$ cat src/rtl/delay_meter.sv
// Measures the clk-cycle interval from a rising edge on start to the next rising edge on stop.
// The result is held behind a valid/ready handshake, and a timeout flag marks intervals of 2^WIDTH or more.
module delay_meter #(
  parameter int unsigned WIDTH = 8
) (
  input  logic             clk,
  input  logic             reset,
  input  logic             start,
  input  logic             stop,
  input  logic             result_ready,
  output logic [WIDTH-1:0] result,
  output logic             result_valid,
  output logic             timeout,
  output logic             busy
);

  typedef enum logic [1:0] {StIdle, StMeasure, StDone} state_e;

  localparam logic [WIDTH-1:0] Max = {WIDTH{1'b1}};

  state_e           r_state, w_state_d;
  logic [WIDTH-1:0] r_count, w_count_d;
  logic [WIDTH-1:0] r_result, w_result_d;
  logic             r_valid, w_valid_d;
  logic             r_timeout, w_timeout_d;
  logic             r_busy, w_busy_d;
  logic             r_start_q, r_stop_q;
  logic             w_start_rise, w_stop_rise;

  assign w_start_rise = start & ~r_start_q;
  assign w_stop_rise  = stop & ~r_stop_q;

  always_ff @(posedge clk or posedge reset) begin
    if (reset) begin
      r_state   <= StIdle;
      r_count   <= '0;
      r_result  <= '0;
      r_valid   <= 1'b0;
      r_timeout <= 1'b0;
      r_busy    <= 1'b0;
      r_start_q <= 1'b0;
      r_stop_q  <= 1'b0;
    end else begin
      r_state   <= w_state_d;
      r_count   <= w_count_d;
      r_result  <= w_result_d;
      r_valid   <= w_valid_d;
      r_timeout <= w_timeout_d;
      r_busy    <= w_busy_d;
      r_start_q <= start;
      r_stop_q  <= stop;
    end
  end

  always_comb begin
    w_state_d   = r_state;
    w_count_d   = r_count;
    w_result_d  = r_result;
    w_valid_d   = r_valid;
    w_timeout_d = r_timeout;
    w_busy_d    = r_busy;
    unique case (r_state)
      StIdle: begin
        if (w_start_rise) begin
          w_state_d = StMeasure;
          w_count_d = '0;
          w_busy_d  = 1'b1;
        end
      end
      StMeasure: begin
        // Saturation is checked before the increment so count never wraps.
        if (r_count == Max) begin
          w_state_d   = StDone;
          w_result_d  = Max;
          w_timeout_d = 1'b1;
          w_valid_d   = 1'b1;
          w_busy_d    = 1'b0;
        end else if (w_stop_rise) begin
          w_state_d   = StDone;
          w_result_d  = r_count + 1'b1;
          w_timeout_d = 1'b0;
          w_valid_d   = 1'b1;
          w_busy_d    = 1'b0;
        end else if (w_start_rise) begin
          w_count_d = '0;
        end else begin
          w_count_d = r_count + 1'b1;
        end
      end
      StDone: begin
        if (result_ready) begin
          w_state_d = StIdle;
          w_valid_d = 1'b0;
        end
      end
      default: begin
        w_state_d = StIdle;
      end
    endcase
  end

  assign result       = r_result;
  assign result_valid = r_valid;
  assign timeout      = r_timeout;
  assign busy         = r_busy;

endmodule

$ cat config.mk
export PLATFORM = asap7
export DESIGN_NAME = delay_meter
export DESIGN_NICKNAME = d
export VERILOG_FILES = /design/src/rtl/delay_meter.sv
export SDC_FILE = /design/constraint.sdc
export NUM_CORES = 1
export LEC_CHECK = 0
export BUFFER_PORTS_ARGS = -buffer_cell BUFx2_ASAP7_75t_R
export CORE_UTILIZATION = 39
export CORNER = BC
export CTS_CLUSTER_SIZE = 25
export DETAILED_ROUTE_END_ITERATION = 7
export GPL_ROUTABILITY_DRIVEN = 0
export PLACE_DENSITY = 0.7
export SYNTH_ARGS = -nofsm -noshare
export SYNTH_HDL_FRONTEND = slang
export SYNTH_SLANG_ARGS = --single-unit
$ cat constraint.sdc
# times in ps, capacitances in fF
create_clock -name clk -period 199 [get_ports clk]
set_input_delay 19.9 -clock clk [delete_from_list [all_inputs] [get_ports clk]]
set_output_delay 19.9 -clock clk [all_outputs]
set_load 3 [all_outputs]
==> results of run 1 <==
==> cell usage after synthesis (all sizes together) <==
library cell   n
AND2           4
AO221          1
AO21           5
OR3            6
NOR2           4
OA211          5
XNOR2          4
AND4          11
NAND2          8
OR5            1
OR2            1
INV           24
TIEHI          1
OAI22          2
OR4            3
DFFASRHQN     23
BUF            5
OA21           2
OAI21          2
AND3           6
AO211          1
AND5           2
AOI21          7
AO32           2
==> power breakdown <==
| part | internal (mW) | total, mW | switching, mW |
|---|---|---|---|
| logic | 0.122 | 0.281 | 0.159 |
| clock network | 0.0547 | 0.110 | 0.0549 |
| registers | 0.220 | 0.264 | 0.0444 |
| total | 0.397 | 0.655 | 0.258 |
==> cell type report <==
type,count,area (µm²),share of cell area [%]
clock buffers,4,0.4520,1.990
inverters,24,1.050,4.621
multi-input cells,77,8.223,36.20
flip-flops and latches,23,8.719,38.38
well taps,50,1.458,6.418
tie cells,23,1.006,4.429
repair buffers,24,1.808,7.959
==> worst max-delay path, stage by stage (launching register included) <==
cell	delay, ps
DFFASRHQNx1	58
OR5x1	49
NOR2x1	21
AND5x1	33
AO211x2	19
==> flip-flops by register name, indices dropped and copies added, names as in the netlist <==
name / flops
r_count: 8
result: 8
r_state: 2
busy: 1
r_start_q: 1
r_stop_q: 1
result_valid: 1
timeout: 1
==> cell families (layout without fill, tap and decap cells) <==
group	after synthesis	count (layout)	synth area share, %
AND/OR/NAND/NOR	46	46	23.57
AO/OA/AOI/OAI	27	27	17.15
buffers and inverters	29	52	8.771
XOR/XNOR	4	4	3.446
other	1	23	0.2349
flip-flops	23	23	46.83
==> layer usage <==
metal  up-vias  share of wire, %
M1         516                 -
M2         716                38
M5           0               2.2
M3          64                50
M6           0                 0
M4          10               9.9
M7           -                 0
==> placed cells by master (no fill, tap or decap) <==
| cell | Yosys | layout |
|---|---|---|
| OR2x2 | 1 | 1 |
| AO211x2 | 1 | 1 |
| OA211x2 | 5 | 5 |
| OR4x1 | 2 | 2 |
| DFFASRHQNx1 | 23 | 23 |
| NAND2x1 | 7 | 7 |
| AND5x1 | 2 | 2 |
| AND4x1 | 11 | 11 |
| BUFx12 | 0 | 1 |
| AO21x1 | 5 | 5 |
| BUFx3 | 0 | 4 |
| OAI21x1 | 2 | 2 |
| BUFx2 | 2 | 23 |
| AND2x2 | 4 | 4 |
| OAI22x1 | 2 | 2 |
| OA21x2 | 2 | 2 |
| OR5x1 | 1 | 1 |
| XNOR2x2 | 4 | 4 |
| INVx1 | 24 | 24 |
| TIEHIx1 | 1 | 23 |
| AO221x2 | 1 | 1 |
| OR4x2 | 1 | 1 |
| AOI21x1 | 7 | 7 |
| NOR2x1 | 4 | 4 |
| OR3x1 | 6 | 6 |
| AND3x1 | 6 | 6 |
| NAND2x2 | 1 | 1 |
| AO32x1 | 2 | 2 |
==> per-stage QoR <==
stage / total power [mW] / setup WS [ps] / utilization, % / cell area (µm²)
final: 0.6545 / 6.794 / 49.07 / 22.72
after CTS: 0.6590 / 7.030 / 49.07 / 22.72
after global placement: 0.5478 / 14.81 / 47.31 / 21.90
after global routing: 0.6777 / 0.0004163 / 49.07 / 22.72
after detailed placement: 0.5502 / 12.38 / 47.31 / 21.90
after floorplan: 0.4956 / 12.61 / - / 19.58
==> worst paths after layout <==
kind                                endpoint  slack (ps)
worst max-delay path              r_count[7]           7
worst min-delay path               r_start_q           4
worst max register to register    r_count[7]           7
worst min register to register  result_valid          39
max in group asynchronous           r_stop_q         161
min in group asynchronous          result[2]          15
==> repair_timing <==
action                    CTS  global route
setup buffers               0             0
hold buffers                5             0
hold endpoints to repair    3             0
==> metrics.cfg, run 1 <==
[timing]
finClkSkew_ps = 3.322
hold_ws_ps = 4.210
max-slew-margin-rel_pct = 55.22
hold_viol_final = 0
setup_tns_ps = 0
timing.fmax_ghz = 5.203
rsz0062_at_grt = no
setup_viol = 0
fin_crit_sh_pct = 96.59
period_needed_ps = 192.2
final_max_slew_viol_count = 0
worstMarginPinSlew_ps = 143.3

[clock_network]
cts_resized = 0
cts_root_buf = BUFx2
clk_latency_ps = 37
cts_made_buffers = 3
h-tree-depth = 1
tritoncts = built
cts.sinks = 23
cts.path.max_buffers = 2
clk_pin_slew_ps = 30

[detailed_routing]
remaining_drc_errors = 0
wl_m4_um = 32
wirelength_um = 324
vias = 1306
ant_nets = 0
drt_iter0_drc = 3
routed_via_density = 5.804
wl_per_cell_um = 1.440
m2_length_um = 122
dr.pass1.iters = 2
wl_m3_um = 161

[layout]
nets = 181
drive_gt1_share_pct = 27.43
synthToLayoutAreaGrowth_pct = 22.00
fin_cells = 225
fillers = 249
antenna_cells = 0

[worst_hold_path]
hold_depth = 3
worstHoldPathType = in2reg
hold_start = start

[worst_setup_path]
crit_path_start = r_count[3]
arrival_ps = 217
worst_setup_path_start_kind = flop
ff2ff_path_depth = 4
crit_required_ps = 223
r2r-start = r_count[3]
path_max_fanout = 6
crit_path_end_kind = flop
crit_type = reg2reg

[floorplan]
num_rows = 25
die_h_um = 8.909
ioPinCount = 16
core-area_um2 = 46.29
dieWidth_um = 8.909
die_area_um2 = 79.37
start_util_pct = 40.22

[synth]
synth_top_area_share_pct = 46.83
seq_area_frac_synth_pct = 46.83
syn_area_um2 = 18.62
ys_top_cells_by_area = DFFASRHQNx1 47%, AND4x1 6.0%, INVx1 5.6%
syn_inst = 130
synth_cell_types = 27
synth_top_area_cell = DFFASRHQNx1
synth_seq_cells = 23
synth_warnings = 1
avgSynthCellArea_um2 = 0.1432

[global_route]
grtUsagem4_pct = 2.361
grt_use_m3_pct = 11.02
grt_max_degree = 24
grt.overflow.total = 0
grt_pass1_wl_um = 553
track_usage_pct = 5.514
globalRoutem2Util_pct = 11.86
grt_busiest_layer = M2
grt_pass1_vias = 1205

[placement]
port_buffers = 15
hpwlAfterDp_um = 246.2
dpl.cell_count = 216

[outcome]
outcome = completed

[power]
p_leak_nw = 10.79
peakVddDrop_v = 0.004381
p_per_area_nw_per_um2 = 28810

[job]
maxCapViolCount = 0

(Power assumes the default switching activity.)
==> run 2, diff against run 1 <==
--- a/config.mk
+++ b/config.mk
@@ -12,6 +12,7 @@
 export DETAILED_ROUTE_END_ITERATION = 7
 export GPL_ROUTABILITY_DRIVEN = 0
 export PLACE_DENSITY = 0.7
+export SETUP_SLACK_MARGIN = 50.0
 export SYNTH_ARGS = -nofsm -noshare
 export SYNTH_HDL_FRONTEND = slang
 export SYNTH_SLANG_ARGS = --single-unit
==> metrics.cfg, run 2 (same netlist as run 1, synthesis figures left out) <==
[worst_hold_path]
worstHoldPathType = in2reg
hold_start = start

[timing]
hold_viol_final = 0  ; unchanged
worstMarginPinSlew_ps = 145.2  ; +1.916 ps
period_needed_ps = 176.8  ; -15.36 ps
finClkSkew_ps = 3.220  ; -0.1022 ps
final_max_slew_viol_count = 0  ; unchanged
max-slew-margin-rel_pct = 54.62  ; -0.60 points
setup_tns_ps = 0  ; unchanged
timing.fmax_ghz = 5.655  ; +8.7%
setup_viol = 0  ; unchanged
fin_crit_sh_pct = 88.87  ; -7.7 points
rsz0062_at_grt = yes

[worst_setup_path]
crit_required_ps = 223  ; about the same
crit_type = reg2reg
worst_setup_path_start_kind = flop
r2r-start = r_count[4]
crit_path_start = r_count[4]
path_max_fanout = 4  ; -2
crit_path_end_kind = flop
arrival_ps = 201  ; -16 ps

[floorplan]
dieWidth_um = 8.909  ; unchanged
core-area_um2 = 46.29  ; unchanged
die_h_um = 8.909  ; unchanged
num_rows = 25  ; unchanged
start_util_pct = 40.22  ; unchanged
die_area_um2 = 79.37  ; unchanged
ioPinCount = 16  ; unchanged

[detailed_routing]
vias = 1473  ; +13%
wirelength_um = 376  ; +16%
dr.pass1.iters = 2  ; unchanged
m2_length_um = 140  ; +15%
routed_via_density = 6.037  ; +4.0%
wl_per_cell_um = 1.541  ; +7.0%
remaining_drc_errors = 0  ; unchanged
ant_nets = 0  ; unchanged
wl_m3_um = 196  ; +22%
wl_m4_um = 32  ; unchanged
drt_iter0_drc = 27  ; +24

[power]
p_per_area_nw_per_um2 = 28430  ; -1.3%
p_leak_nw = 13.73  ; +27%
peakVddDrop_v = 0.004547  ; +3.8%
totalPowerFinal_mw = 0.7013  ; +7.2%

[global_route]
track_usage_pct = 6.165  ; +0.65 points
grt_pass1_wl_um = 620  ; +12%
grt_max_degree = 24  ; unchanged
grt_pass1_vias = 1312  ; +8.9%
grt.overflow.total = 0  ; unchanged

[layout]
synthToLayoutAreaGrowth_pct = 32.50
antenna_cells = 0  ; unchanged
drive_gt1_share_pct = 35.57  ; +8.1 points
nets = 200  ; +10%
most-common-layout-cells = 23 x INVx1, 23 x DFFASRHQNx1, 23 x TIEHIx1, 23 x BUFx2, 21 x BUFx3

[clock_network]
clk_pin_slew_ps = 30  ; about the same
cts.path.max_buffers = 2  ; unchanged
cts_made_buffers = 3  ; unchanged
tritoncts = built
h-tree-depth = 1  ; unchanged
cts_root_buf = BUFx2
cts.sinks = 23  ; unchanged
clk_latency_ps = 36  ; about the same

[outcome]
outcome = completed

[job]
maxCapViolCount = 0  ; unchanged

[placement]
hpwlAfterDp_um = 259.4  ; +5.4%
port_buffers = 15  ; unchanged

-- run 2: stage by stage --
| stage | util, % | hold WS, ps | instance area (µm²) | setup WS, ps | std cells |
|---|---|---|---|---|---|
| finish | 53.29 | 4.732 | 24.67 | 22.15 | 244 |
| global route | 53.29 | 4.338 | 24.67 | 19.90 | 244 |
| CTS | 52.38 | 4.768 | 24.25 | 25.22 | 240 |
| detailed placement | 47.31 | 22.46 | 21.90 | 14.61 | 216 |
| global placement | 47.31 | 22.33 | 21.90 | 17.32 | 216 |
| floorplan | - | 9.928 | 19.58 | 15.24 | 152 |
-- run 2: cell type report --
class / count / area, µm²
clock buffers: 4 / 0.4520
fillers: 238 / 21.62
inverters: 24 / 1.064
multi-input cells: 78 / 8.529
flip-flops and latches: 23 / 8.719
well taps: 50 / 1.458
tie cells: 23 / 1.006
repair buffers: 42 / 3.441
-- run 2: critical path, stage by stage (launching register included) --
cell and delay (ps):
DFFASRHQNx1 53, OR5x1 44, NOR2x1 18, AND5x1 31
AO211x2 18
-- run 2: final timing paths --
path	endpoint	slack, ps	depth (start not counted)
min in group asynchronous	result[4]	14	2
max in group asynchronous	r_count[3]	160	2
max	r_count[7]	22	4
min reg2reg	result[1]	39	1
min	r_start_q	5	3
max reg2reg	r_count[7]	22	4
-- run 2: routing by layer --
| metal | up-vias | GRT usage [%] | share of wire (%) |
|---|---|---|---|
| M1 | 555 | - | - |
| M2 | 820 | 13.44 | 37 |
| M3 | 90 | 13.27 | 52 |
| M4 | 8 | 1.522 | 8.5 |
| M7 | - | 0 | 0 |
| M5 | 0 | 1.538 | 1.6 |
| M6 | 0 | 0 | 0 |
-- run 2: what timing repair did --
action / CTS / global route
gates resized for setup: 3 / 2
endpoints found under the setup margin: 21 / 20
gates cloned: 1 / 0
setup buffers: 14 / 4
pin swaps: 10 / 13
endpoints found under the hold margin: 3 / 0
hold buffers: 5 / 0
-- run 2: power breakdown --
part | internal (mW) | switching, mW | leakage [nW]
Clock | 0.0548 | 0.0553 | 0.359
Sequential | 0.220 | 0.0434 | 2.57
Combinational | 0.154 | 0.174 | 10.8
